==> src/rtl/mem_port_arbiter_if.sv <==
// Cache-side and memory-side handshake bundle for mem_port_arbiter.
// The master modport is the arbiter's view; slave is the caches and memory.
interface mem_port_arbiter_if #(
   parameter int ADDR_W = 32,
   parameter int DATA_W = 32
);
   logic              ic_req;
   logic [ADDR_W-1:0] ic_addr;
   logic              ic_gnt;
   logic              ic_rvalid;
   logic [DATA_W-1:0] ic_rdata;

   logic              dc_req;
   logic              dc_we;
   logic [ADDR_W-1:0] dc_addr;
   logic [DATA_W-1:0] dc_wdata;
   logic              dc_gnt;
   logic              dc_ack;
   logic [DATA_W-1:0] dc_rdata;

   logic              mem_req;
   logic              mem_we;
   logic [ADDR_W-1:0] mem_addr;
   logic [DATA_W-1:0] mem_wdata;
   logic              mem_ready;
   logic              mem_rvalid;
   logic [DATA_W-1:0] mem_rdata;

   logic              busy;
   logic              mem_err;

   modport master (
      input  ic_req, ic_addr, dc_req, dc_we, dc_addr, dc_wdata,
      input  mem_ready, mem_rvalid, mem_rdata,
      output ic_gnt, ic_rvalid, ic_rdata, dc_gnt, dc_ack, dc_rdata,
      output mem_req, mem_we, mem_addr, mem_wdata, busy, mem_err
   );

   modport slave (
      output ic_req, ic_addr, dc_req, dc_we, dc_addr, dc_wdata,
      output mem_ready, mem_rvalid, mem_rdata,
      input  ic_gnt, ic_rvalid, ic_rdata, dc_gnt, dc_ack, dc_rdata,
      input  mem_req, mem_we, mem_addr, mem_wdata, busy, mem_err
   );
endinterface

==> src/rtl/mem_port_arbiter.sv <==
// Round-robin arbiter sharing one memory port between I-cache and D-cache, one transaction in flight.
// Read: gnt 1 cycle after req, rvalid 3 cycles after; mem_ready stalls ISSUE; missing mem_rvalid times out to 0.
module mem_port_arbiter #(
   parameter int ADDR_W  = 32,
   parameter int DATA_W  = 32,
   parameter int TIMEOUT = 255
) (
   input logic                 clk,
   input logic                 reset,
   mem_port_arbiter_if.master  bus
);
   localparam int CNT_W = $clog2(TIMEOUT + 1);

   typedef enum logic [1:0] {IDLE, ISSUE, WAIT, RESP} state_t;

   state_t            state, state_nxt;
   logic              owner, owner_nxt;            // 1 = data cache
   logic              last_owner, last_owner_nxt;
   logic              pick_dc;
   logic [CNT_W-1:0]  cnt, cnt_nxt;

   logic              ic_gnt_q, ic_gnt_nxt, dc_gnt_q, dc_gnt_nxt;
   logic              ic_rvalid_q, ic_rvalid_nxt, dc_ack_q, dc_ack_nxt;
   logic              mem_req_q, mem_req_nxt, mem_we_q, mem_we_nxt;
   logic              busy_q, busy_nxt, mem_err_q, mem_err_nxt;
   logic [ADDR_W-1:0] mem_addr_q, mem_addr_nxt;
   logic [DATA_W-1:0] mem_wdata_q, mem_wdata_nxt;
   logic [DATA_W-1:0] ic_rdata_q, ic_rdata_nxt, dc_rdata_q, dc_rdata_nxt;

   always_ff @(posedge clk or negedge reset) begin
      if (!reset) begin
         state       <= IDLE;
         owner       <= 1'b0;
         last_owner  <= 1'b1;
         cnt         <= '0;
         ic_gnt_q    <= 1'b0;
         dc_gnt_q    <= 1'b0;
         ic_rvalid_q <= 1'b0;
         dc_ack_q    <= 1'b0;
         mem_req_q   <= 1'b0;
         mem_we_q    <= 1'b0;
         busy_q      <= 1'b0;
         mem_err_q   <= 1'b0;
         mem_addr_q  <= '0;
         mem_wdata_q <= '0;
         ic_rdata_q  <= '0;
         dc_rdata_q  <= '0;
      end else begin
         state       <= state_nxt;
         owner       <= owner_nxt;
         last_owner  <= last_owner_nxt;
         cnt         <= cnt_nxt;
         ic_gnt_q    <= ic_gnt_nxt;
         dc_gnt_q    <= dc_gnt_nxt;
         ic_rvalid_q <= ic_rvalid_nxt;
         dc_ack_q    <= dc_ack_nxt;
         mem_req_q   <= mem_req_nxt;
         mem_we_q    <= mem_we_nxt;
         busy_q      <= busy_nxt;
         mem_err_q   <= mem_err_nxt;
         mem_addr_q  <= mem_addr_nxt;
         mem_wdata_q <= mem_wdata_nxt;
         ic_rdata_q  <= ic_rdata_nxt;
         dc_rdata_q  <= dc_rdata_nxt;
      end
   end

   // Every output flop is loaded from its next-state value, so pulses line up with state entry.
   always_comb begin
      state_nxt      = state;
      owner_nxt      = owner;
      last_owner_nxt = last_owner;
      pick_dc        = 1'b0;
      cnt_nxt        = cnt;
      ic_gnt_nxt     = 1'b0;
      dc_gnt_nxt     = 1'b0;
      ic_rvalid_nxt  = 1'b0;
      dc_ack_nxt     = 1'b0;
      mem_we_nxt     = mem_we_q;
      mem_addr_nxt   = mem_addr_q;
      mem_wdata_nxt  = mem_wdata_q;
      mem_err_nxt    = mem_err_q;
      ic_rdata_nxt   = ic_rdata_q;
      dc_rdata_nxt   = dc_rdata_q;

      unique case (state)
         IDLE: begin
            if (bus.ic_req || bus.dc_req) begin
               pick_dc        = bus.dc_req && (!bus.ic_req || !last_owner);
               owner_nxt      = pick_dc;
               last_owner_nxt = pick_dc;
               mem_addr_nxt   = pick_dc ? bus.dc_addr : bus.ic_addr;
               mem_we_nxt     = pick_dc && bus.dc_we;
               mem_wdata_nxt  = pick_dc ? bus.dc_wdata : '0;
               ic_gnt_nxt     = !pick_dc;
               dc_gnt_nxt     = pick_dc;
               state_nxt      = ISSUE;
            end
         end
         ISSUE: begin
            if (bus.mem_ready) begin
               if (mem_we_q) begin
                  dc_ack_nxt = 1'b1;
                  state_nxt  = RESP;
               end else begin
                  cnt_nxt   = '0;
                  state_nxt = WAIT;
               end
            end
         end
         WAIT: begin
            cnt_nxt = cnt + CNT_W'(1);
            if (bus.mem_rvalid || cnt == CNT_W'(TIMEOUT - 1)) begin
               // A late mem_rvalid on the final cycle still wins over the timeout.
               if (!bus.mem_rvalid) mem_err_nxt = 1'b1;
               if (owner) dc_rdata_nxt = bus.mem_rvalid ? bus.mem_rdata : '0;
               else       ic_rdata_nxt = bus.mem_rvalid ? bus.mem_rdata : '0;
               ic_rvalid_nxt = !owner;
               dc_ack_nxt    = owner;
               state_nxt     = RESP;
            end
         end
         RESP: state_nxt = IDLE;
         default: state_nxt = IDLE;
      endcase

      mem_req_nxt = (state_nxt == ISSUE);
      busy_nxt    = (state_nxt != IDLE);
   end

   assign bus.ic_gnt    = ic_gnt_q;
   assign bus.dc_gnt    = dc_gnt_q;
   assign bus.ic_rvalid = ic_rvalid_q;
   assign bus.dc_ack    = dc_ack_q;
   assign bus.ic_rdata  = ic_rdata_q;
   assign bus.dc_rdata  = dc_rdata_q;
   assign bus.mem_req   = mem_req_q;
   assign bus.mem_we    = mem_we_q;
   assign bus.mem_addr  = mem_addr_q;
   assign bus.mem_wdata = mem_wdata_q;
   assign bus.busy      = busy_q;
   assign bus.mem_err   = mem_err_q;
endmodule

==> src/flat_wrapper.sv <==
// flat-port wrapper written by rule: the top's interface ports become plain ports
module mem_port_arbiter_flat 
#(
   parameter int ADDR_W  = 32,
   parameter int DATA_W  = 32,
   parameter int TIMEOUT = 255
)
  (clk, reset, bus_ic_req, bus_ic_addr, bus_dc_req, bus_dc_we, bus_dc_addr, bus_dc_wdata, bus_mem_ready, bus_mem_rvalid, bus_mem_rdata, bus_ic_gnt, bus_ic_rvalid, bus_ic_rdata, bus_dc_gnt, bus_dc_ack, bus_dc_rdata, bus_mem_req, bus_mem_we, bus_mem_addr, bus_mem_wdata, bus_busy, bus_mem_err);
  mem_port_arbiter_if #(.ADDR_W(ADDR_W), .DATA_W(DATA_W)) bus_i ();
  input logic clk;
  input logic reset;
  input wire logic [$bits(bus_i.ic_req)-1:0] bus_ic_req;
  input wire logic [$bits(bus_i.ic_addr)-1:0] bus_ic_addr;
  input wire logic [$bits(bus_i.dc_req)-1:0] bus_dc_req;
  input wire logic [$bits(bus_i.dc_we)-1:0] bus_dc_we;
  input wire logic [$bits(bus_i.dc_addr)-1:0] bus_dc_addr;
  input wire logic [$bits(bus_i.dc_wdata)-1:0] bus_dc_wdata;
  input wire logic [$bits(bus_i.mem_ready)-1:0] bus_mem_ready;
  input wire logic [$bits(bus_i.mem_rvalid)-1:0] bus_mem_rvalid;
  input wire logic [$bits(bus_i.mem_rdata)-1:0] bus_mem_rdata;
  output wire logic [$bits(bus_i.ic_gnt)-1:0] bus_ic_gnt;
  output wire logic [$bits(bus_i.ic_rvalid)-1:0] bus_ic_rvalid;
  output wire logic [$bits(bus_i.ic_rdata)-1:0] bus_ic_rdata;
  output wire logic [$bits(bus_i.dc_gnt)-1:0] bus_dc_gnt;
  output wire logic [$bits(bus_i.dc_ack)-1:0] bus_dc_ack;
  output wire logic [$bits(bus_i.dc_rdata)-1:0] bus_dc_rdata;
  output wire logic [$bits(bus_i.mem_req)-1:0] bus_mem_req;
  output wire logic [$bits(bus_i.mem_we)-1:0] bus_mem_we;
  output wire logic [$bits(bus_i.mem_addr)-1:0] bus_mem_addr;
  output wire logic [$bits(bus_i.mem_wdata)-1:0] bus_mem_wdata;
  output wire logic [$bits(bus_i.busy)-1:0] bus_busy;
  output wire logic [$bits(bus_i.mem_err)-1:0] bus_mem_err;
  assign bus_i.ic_req = bus_ic_req;
  assign bus_i.ic_addr = bus_ic_addr;
  assign bus_i.dc_req = bus_dc_req;
  assign bus_i.dc_we = bus_dc_we;
  assign bus_i.dc_addr = bus_dc_addr;
  assign bus_i.dc_wdata = bus_dc_wdata;
  assign bus_i.mem_ready = bus_mem_ready;
  assign bus_i.mem_rvalid = bus_mem_rvalid;
  assign bus_i.mem_rdata = bus_mem_rdata;
  assign bus_ic_gnt = bus_i.ic_gnt;
  assign bus_ic_rvalid = bus_i.ic_rvalid;
  assign bus_ic_rdata = bus_i.ic_rdata;
  assign bus_dc_gnt = bus_i.dc_gnt;
  assign bus_dc_ack = bus_i.dc_ack;
  assign bus_dc_rdata = bus_i.dc_rdata;
  assign bus_mem_req = bus_i.mem_req;
  assign bus_mem_we = bus_i.mem_we;
  assign bus_mem_addr = bus_i.mem_addr;
  assign bus_mem_wdata = bus_i.mem_wdata;
  assign bus_busy = bus_i.busy;
  assign bus_mem_err = bus_i.mem_err;
  mem_port_arbiter #(.ADDR_W(ADDR_W), .DATA_W(DATA_W), .TIMEOUT(TIMEOUT)) u_core (.clk(clk), .reset(reset), .bus(bus_i));
endmodule
==> config.mk <==
export PLATFORM = ihp-sg13g2
export DESIGN_NAME = mem_port_arbiter_flat
export DESIGN_NICKNAME = d
export VERILOG_FILES = /design/src/rtl/mem_port_arbiter_if.sv /design/src/rtl/mem_port_arbiter.sv /design/src/flat_wrapper.sv
export SDC_FILE = /design/constraint.sdc
export NUM_CORES = 1
export LEC_CHECK = 0
export ABC_AREA = 0
export BUFFER_PORTS_ARGS = -buffer_cell sg13g2_buf_1
export CORE_MARGIN = 20
export CORE_UTILIZATION = 40
export DETAILED_ROUTE_END_ITERATION = 10
export GPL_ROUTABILITY_DRIVEN = 1
export PLACE_DENSITY = 0.71
export SLEW_MARGIN = 5
export SYNTH_ARGS = -nofsm -noshare
export SYNTH_HDL_FRONTEND = slang
export SYNTH_SLANG_ARGS = --single-unit
==> constraint.sdc <==
create_clock -name clk -period 1.2 [get_ports clk]
set_clock_uncertainty 0.1 [all_clocks]
set_input_delay 0.3 -clock clk [delete_from_list [all_inputs] [get_ports clk]]
set_output_delay 0.3 -clock clk [all_outputs]
set_load 0.05 [all_outputs]
# Word level (Yosys, flattened, before mapping)
# Cells that the tools add are included.
[word_totals] ff_bits=148 input_bits=135 out_inout_bits=136 wordCells=64
[op_classes] addsub=1 eq_ne=7 muxes=21 bitwise_logic=2 n_reduce_logical=17
[ops] operator="32-bit two-way mux" count=3
[ops] operator="8-bit two-way mux" count=2
[ops] operator="8-bit case mux with 2 select lines" count=1
[ops] operator="3-bit AND reduction" count=4
[ops] operator="1-bit two-way mux" count=10
[ops] operator="8-bit by 1-bit adder with 8-bit output (second input constant)" count=1
[ops] operator="8-bit equality test (second input constant)" count=1
[ops] operator="2-bit case mux with 4 select lines" count=1
[ops] operator="2-bit two-way mux" count=3
[ops] operator="2-bit by 1-bit equality test with 1-bit output (second input constant)" count=2
[ops] operator="2-bit equality test (second input constant)" count=2
[ops] operator="1-bit zero test" count=4
[ops] operator="2-bit inequality test (second input constant)" count=2
[ops] operator="2-bit nonzero test" count=2
[ops] operator="1-bit logical OR" count=3
[ops] operator="1-bit logical AND" count=2
[ops] operator="2-bit zero test" count=1
[ops] operator="1-bit NOT" count=2
[ops] operator="1-bit case mux with 2 select lines" count=1
[ops] operator="2-bit AND reduction" count=1

# Logic depth before layout (Yosys ltp)
# Gate-level depths: netlist of the first run.
[depth] depth_word=6 mapped_depth=7 ltp_nobuf=4

# Worst setup path after synthesis of the first run
# No wires, ideal clock.
[synth_timing] path_kind="register -> register" from="reg u_core.cnt[2]" to="reg u_core.dc_rdata_q[22], in the netlist u_core.bus.dc_rdata[22]" setup_time_ps=119 arrival_time_ps=944 t_required_ps=981 slack_ps=37 path_stages_with_launch=7 path_buffers=2 period_less_slack_ps=1163 cell_sequence="dfrbpq_1 > and3_2 > and4_2 > o21ai_1 > buf_8 > buf_16 > a21o_1"
[synth_between] elab_chain_cells=3
[synth_lines] element="start: declaration" line_no="mem_port_arbiter.sv:20" text="logic [CNT_W-1:0] cnt, cnt_nxt;"
[synth_lines] element="start signal: assignment" line_no="mem_port_arbiter.sv:52" text="cnt <= cnt_nxt;"
[synth_lines] element="8-bit equality test" line_no="mem_port_arbiter.sv:113" text="if (bus.mem_rvalid || cnt == CNT_W'(TIMEOUT - 1)) begin"
[synth_lines] element="1-bit logical OR" line_no="mem_port_arbiter.sv:113"
[synth_lines] element="3-bit AND reduction (no line)"
[synth_lines] element="end signal: assignment" line_no="mem_port_arbiter.sv:64" text="dc_rdata_q <= dc_rdata_nxt;"
[synth_lines] element="end: declaration" line_no="mem_port_arbiter.sv:28" text="logic [DATA_W-1:0] ic_rdata_q, ic_rdata_nxt, dc_rdata_q, dc_rdata_nxt;"
# No other way between the ends.
# A chain may end at the register's enable or synchronous reset.

# Worst setup path after layout of the first run
[layout_timing] from="reg u_core.dc_rdata_q[7], in the netlist u_core.bus.dc_rdata[7]" to="out bus_dc_rdata[7]"
[layout_rtl] element="end: declaration" line_no="flat_wrapper.sv:26" text="output wire logic [$bits(bus_i.dc_rdata)-1:0] bus_dc_rdata;"
# No word-level cell between the ends.

==> results.cfg, run 1 <==
[status]
status = finished, violations left
violations = max-fanout violations

[yosys]
syn-mean-instance-area_um2 = 20.6
netlist_instances = 543
synth-seq-cells = 148
synth_cell_types = 23
synth_ff_type = dfrbpq_1
yosysWarnings = 1
syn_area_um2 = 11200
synth_nets = 678
yosysSeqAreaShare_pct = 64.8

[placed_design]
dp_hpwl_um = 22100
place.gp.congestion = 0.647
dpl.cell_count = 877
io_buffers = 270
pre_cts_ws_ns = -0.0777
placed_area_um2 = 13800

[pwr]
swShare_pct = 31.8
seq_power_share_pct = 43.6
p_clk_share_pct = 24.4
cellPowerDensity_nw_per_um2 = 1450
totalPowerFinal_mw = 23.4
p_switching_mw = 7.44
power_leakage_nw = 837
internal_power_mw = 16.0
ir_worst_vdd_v = 0.0124
pwr-share-comb_pct = 32.0

[detailed_routing]
wl_metal2_um = 13300
drcViolationCount = 0
drt_pass1_iterations = 4
first_iter_violations = 242
totalWireLength_um = 28200
routed_via_density = 5.44
wl_per_cell_um = 29.2
dr_wl_metal3_um = 14400
postRouteAntennaNets = 0
route.vias.total = 5265
wl_metal4_um = 545

[critical_path]
required_ns = 0.80
reg2reg_depth = 6
cp_slowest_cell = buf_1
max_stage_delay_ns = 0.22
end_kind = output pin
cp_num_cells = 1
cp_num_buf_inv = 1
r2r-end = u_core.bus.dc_rdata[15]$_DFFE_PN0P_
endpoint = bus_dc_rdata[7]
reg2reg_from = u_core.cnt[2]$_DFFE_PN0P_
path_cells = buf_1
reg2reg_slack_ns = 0.04
critPathLaunchType = flop
worstSetupPathType = reg2out
cp.arrival_ns = 0.77
path_max_fanout = 2
critPathTopFamily = buffers and inverters
crit_path_start = u_core.bus.dc_rdata[7]$_DFFE_PN0P_

[min_path]
hold_path_class = in2reg

[clocking]
numCtsBuffers = 49
htree_levels = 5
clock_latency_ns = 0.37
cts_tree = done
cts_buffer_depth = 3
cts-root-buf = buf_8
clkSlewWorstSetupHoldPaths_ns = 0.02
cts.sinks = 148

[floorplanning]
rows = 43
die_h_um = 207
die_w_um = 207
tap-cell-count = 0
start_util_pct = 41.2
coreArea_um2 = 27200
die-area_um2 = 42900
io_pins = 271

[global_route]
gr-total-overflow = 0
grt_pass1_wl_um = 41400
track_usage_pct = 8.63
grt_max_degree = 17
antenna_found_initial = 0
grt_pass1_vias = 5809

[timing]
final-setup-viol-count = 0
max_freq_mhz = 853
final_hold_viol_count = 0
fin_ws_ns = 0.0279
setup_tns_ns = 0
min_period_ns = 1.17
tightest_slew_ns = 0.256
drv_fanout = 1
slew_violations = 0
relSlewSlack_pct = 89.8
hold_slack_ns = 0.0200
period_share_pct = 97.7

[flow_run]
cap_violations = 0

[final_layout]
multi_input_area_um2 = 3190
stdcell_count = 967
drive_above_1_share_pct = 24.6
regArea_um2 = 7250
fin_area_um2 = 16100
syn2layout_area_growth_pct = 43.9
diodes = 0
final_nets = 1092
fin_util_pct = 59.3
final.fill_count = 1345
-- worst min path at each step --
stage | start | end | slack, ns | cells past startpoint
2_1_floorplan | u_core.cnt[7]$_DFFE_PN0P_ | u_core.cnt[7]$_DFFE_PN0P_ | 0.17 | 1
3_3_place_gp | u_core.bus.mem_addr[3]$_DFFE_PN0P_ | u_core.bus.mem_addr[3]$_DFFE_PN0P_ | 0.17 | 2
3_5_place_dp | u_core.bus.mem_addr[9]$_DFFE_PN0P_ | u_core.bus.mem_addr[9]$_DFFE_PN0P_ | 0.17 | 2
4_1_cts | bus_dc_wdata[22] | u_core.bus.mem_wdata[22]$_DFFE_PN0P_ | 0.002 | 3
5_1_grt | bus_ic_addr[19] | u_core.bus.mem_addr[19]$_DFFE_PN0P_ | 0.0009 | 3
6_report | bus_dc_wdata[12] | u_core.bus.mem_wdata[12]$_DFFE_PN0P_ | 0.02 | 3
-- sequential cells by signal, summed over array words and instances (netlist names) --
name and count:
u_core.bus.busy 1, u_core.bus.dc_ack 1, u_core.bus.dc_gnt 1, u_core.bus.dc_rdata 32
u_core.bus.ic_gnt 1, u_core.bus.ic_rdata 32, u_core.bus.ic_rvalid 1, u_core.bus.mem_addr 32
u_core.bus.mem_err 1, u_core.bus.mem_req 1, u_core.bus.mem_wdata 32, u_core.bus.mem_we 1
u_core.cnt 8, u_core.last_owner 1, u_core.owner 1, u_core.state 2
-- synth_stat cells (5+ instances only) --
| library cell | n | share of area [%] |
|---|---|---|
| buf_8 | 8 | 1.7 |
| nand2b_1 | 5 | 0.41 |
| buf_1 | 10 | 0.65 |
| a21o_1 | 68 | 7.7 |
| inv_1 | 36 | 1.8 |
| buf_2 | 15 | 1.2 |
| and2_1 | 69 | 5.6 |
| a22oi_1 | 65 | 6.3 |
| nand2_1 | 69 | 4.5 |
| nand3_1 | 6 | 0.49 |
| a21oi_1 | 5 | 0.41 |
| dfrbpq_1 | 148 | 65 |
| nor2_1 | 6 | 0.39 |
| o21ai_1 | 15 | 1.2 |
-- power groups by stage --
stage | Sequential (mW) | Clock (mW) | Combinational, mW
floorplan | 13.1 | 0 | 1.82
global placement | 10.2 | 0 | 6.96
detailed placement | 10.2 | 0 | 7.06
CTS | 10.2 | 5.79 | 7.16
global route | 10.4 | 6.04 | 7.94
finish | 10.2 | 5.71 | 7.50
-- cells by family after synthesis --
family,Yosys count,share of synthesized area [%]
and+or+nand+nor,167,12.6
AOI/OAI and AO/OA,153,15.6
DFF,148,64.8
buffers and inverters,74,6.78
xor gates and xnor gates,1,0.130
-- per-layer routing --
metal   up-vias  track usage, %  part of all wire (%)
Metal4        0           0.125                   1.9
Metal1     2802               -                     -
Metal2     2371            19.0                    47
Metal3       92            15.7                    51
Metal5        -               0                     0
-- cell usage in the layout (no fill, tap or decap), types with 2 or more instances in the layout --
master         netlist  final
nand3_1              6      6
nand2_1             69     69
dlygate4sd3_1        0     25
nor2_1               6      5
a22oi_1             65     65
a21o_1              68     68
nor2b_1              4      3
buf_4                2      5
buf_8                8     58
nand2b_1             5      4
buf_16               3     17
and2_1              69     69
a21oi_1              5      5
buf_2               15    148
and3_2               1      3
nand4_1              2      2
inv_1               36     48
dfrbpq_1           148    146
dfrbpq_2             0      2
buf_1               10    197
o21ai_1             15     15
-- area by class of cell --
| type | count | share of cell area [%] |
|---|---|---|
| Sequential cell | 148 | 45.1 |
| Timing Repair Buffer | 401 | 24.2 |
| Clock buffer | 49 | 9.34 |
| Inverter | 36 | 1.22 |
| Multi-Input combinational cell | 321 | 19.8 |
| Clock inverter | 12 | 0.406 |
-- repair_timing --
item                                    CTS  global route
gates resized for setup                  24           113
setup buffers                             0             4
hold buffers                             24             1
endpoints found under the setup margin   45           130
hold endpoints to repair                 24             1
pin swaps                                 0             5
No activity file was read; power rests on OpenSTA's default activity.
==> run 2: changes to the inputs <==
--- a/config.mk
+++ b/config.mk
@@ -7,11 +7,13 @@
 export LEC_CHECK = 0
 export ABC_AREA = 0
 export BUFFER_PORTS_ARGS = -buffer_cell sg13g2_buf_1
+export CELL_PAD_IN_SITES_DETAIL_PLACEMENT = 1
+export CELL_PAD_IN_SITES_GLOBAL_PLACEMENT = 2
 export CORE_MARGIN = 20
-export CORE_UTILIZATION = 40
+export CORE_UTILIZATION = 29
 export DETAILED_ROUTE_END_ITERATION = 10
 export GPL_ROUTABILITY_DRIVEN = 1
-export PLACE_DENSITY = 0.71
+export PLACE_DENSITY_LB_ADDON = 0.1
 export SLEW_MARGIN = 5
 export SYNTH_ARGS = -nofsm -noshare
 export SYNTH_HDL_FRONTEND = slang
==> run 2 against run 1 <==
Effect of this change: the run still ends with max-fanout violations unresolved; maximum frequency barely moved; total power rose by 1.9%; via count barely moved; combinational power rose by 5.6%; critical path type is now reg2reg.
==> results.cfg, run 2 (synthesized netlist as in run 1, its figures left out) <==
[detailed_routing]
dr_wl_metal3_um = 15800
first_iter_violations = 191
wl_metal2_um = 15800
totalWireLength_um = 31700
drcViolationCount = 0
wl_per_cell_um = 32.6
top_layer_used = Metal4
routed_via_density = 5.40
wl_metal4_um = 44
route.vias.total = 5260
drt_pass1_iterations = 4
postRouteAntennaNets = 0

[clocking]
htree_levels = 5
numCtsBuffers = 49
cts_buffer_depth = 3
cts-root-buf = buf_8
cts_tree = done
clock_latency_ns = 0.37
cts.sinks = 148
clkSlewWorstSetupHoldPaths_ns = 0.03

[timing]
final_hold_viol_count = 0
drv_fanout = 1
period_share_pct = 97.8
max_freq_mhz = 852
min_period_ns = 1.17
relSlewSlack_pct = 90.8
fin_ws_ns = 0.0269
slew_violations = 0
tightest_slew_ns = 0.230
hold_slack_ns = 0.0251
final-setup-viol-count = 0
rsz0062_at_grt = true

[pwr]
power_leakage_nw = 1390
ir_worst_vdd_v = 0.0263
cellPowerDensity_nw_per_um2 = 1440
totalPowerFinal_mw = 23.9

[placed_design]
io_buffers = 270
pre_cts_ws_ns = -0.0982
place.gp.congestion = 0.605
dp_hpwl_um = 26000

[final_layout]
diodes = 0
syn2layout_area_growth_pct = 48.3
multi_input_area_um2 = 3190
final_nets = 1099
final.fill_count = 2500
regArea_um2 = 7260
final_common_cell = buf_1
drive_above_1_share_pct = 27.0
final_cell_mix = buf_1, buf_2, dfrbpq_1

[critical_path]
crit_path_start = u_core.cnt[2]$_DFFE_PN0P_
cp.arrival_ns = 1.32
critPathLaunchType = flop
reg2reg_from = u_core.cnt[2]$_DFFE_PN0P_
required_ns = 1.35
path_max_fanout = 8
worstSetupPathType = reg2reg
end_kind = flop

[floorplanning]
coreArea_um2 = 37800
die-area_um2 = 55900
rows = 51
start_util_pct = 29.6
io_pins = 271
die_h_um = 236
die_w_um = 236
tap-cell-count = 0

[global_route]
track_usage_pct = 7.42
grt_pass1_wl_um = 46100
antenna_found_initial = 0
gr-total-overflow = 0
grt_pass1_vias = 6126
grt_max_degree = 17

[status]
status = finished, violations left
violations = max-fanout violations

[flow_run]
cap_violations = 0

[min_path]
hold_path_class = in2reg
min_from = bus_dc_wdata[23]
==> run 2: final timing paths <==
kind / endpoint / cells past startpoint / slack, ns
hold / removal: u_core.bus.mem_wdata[23]$_DFFE_PN0P_ / 3 / 0.03
max in group asynchronous: u_core.bus.ic_rdata[29]$_DFFE_PN0P_ / 4 / 0.52
min in group asynchronous: u_core.bus.mem_addr[8]$_DFFE_PN0P_ / 2 / 0.18
hold reg to reg: u_core.bus.mem_addr[24]$_DFFE_PN0P_ / 2 / 0.18
setup reg to reg: u_core.bus.dc_rdata[12]$_DFFE_PN0P_ / 6 / 0.03
setup / recovery: u_core.bus.dc_rdata[12]$_DFFE_PN0P_ / 6 / 0.03
==> run 2: metal layers <==
metal   up-vias  global-route usage (%)
Metal3       16                    13.2
Metal4        0                       0
Metal5        -                       0
Metal1     2827                       -
Metal2     2417                    16.7
==> run 2: what timing repair did <==
item                                    CTS  global route
endpoints found under the setup margin  164           148
gates resized for setup                  81            89
hold buffers                             24             2
pin swaps                                 4            33
setup buffers                             4             3
endpoints found under the hold margin    24             2
==> run 2: cell type report <==
type                       instances  share of cell area (%)
clock buffer                      49                    9.06
sequential                       148                    43.7
multi-input combinational        321                    19.2
inverter                          36                    1.18
clock inverter                    12                   0.394
timing repair buffer             408                    26.4
==> run 2: through the flow <==
stage	utilization [%]	setup TNS, ns	cells	instance area [um2]
4_1_cts	42.8	0	969	16200
5_1_grt	44.0	-1.26	974	16600
3_3_place_gp	37.1	-0.782	880	14000
6_report	44.0	0	974	16600
3_5_place_dp	37.1	-3.10	880	14000
2_1_floorplan	-	0	543	11200
==> run 2: where the power goes <==
group	internal (mW)	switching, mW
Clock	3.98	1.72
Combinational	2.81	5.11
Sequential	9.52	0.725
Total	16.3	7.56
==> run 2: critical path: stages, from the launching register on <==
cell	delay [ns]
dfrbpq_1	0.18
and3_2	0.15
and4_2	0.20
o21ai_1	0.10
buf_8	0.12
buf_4	0.09
a21o_1	0.11
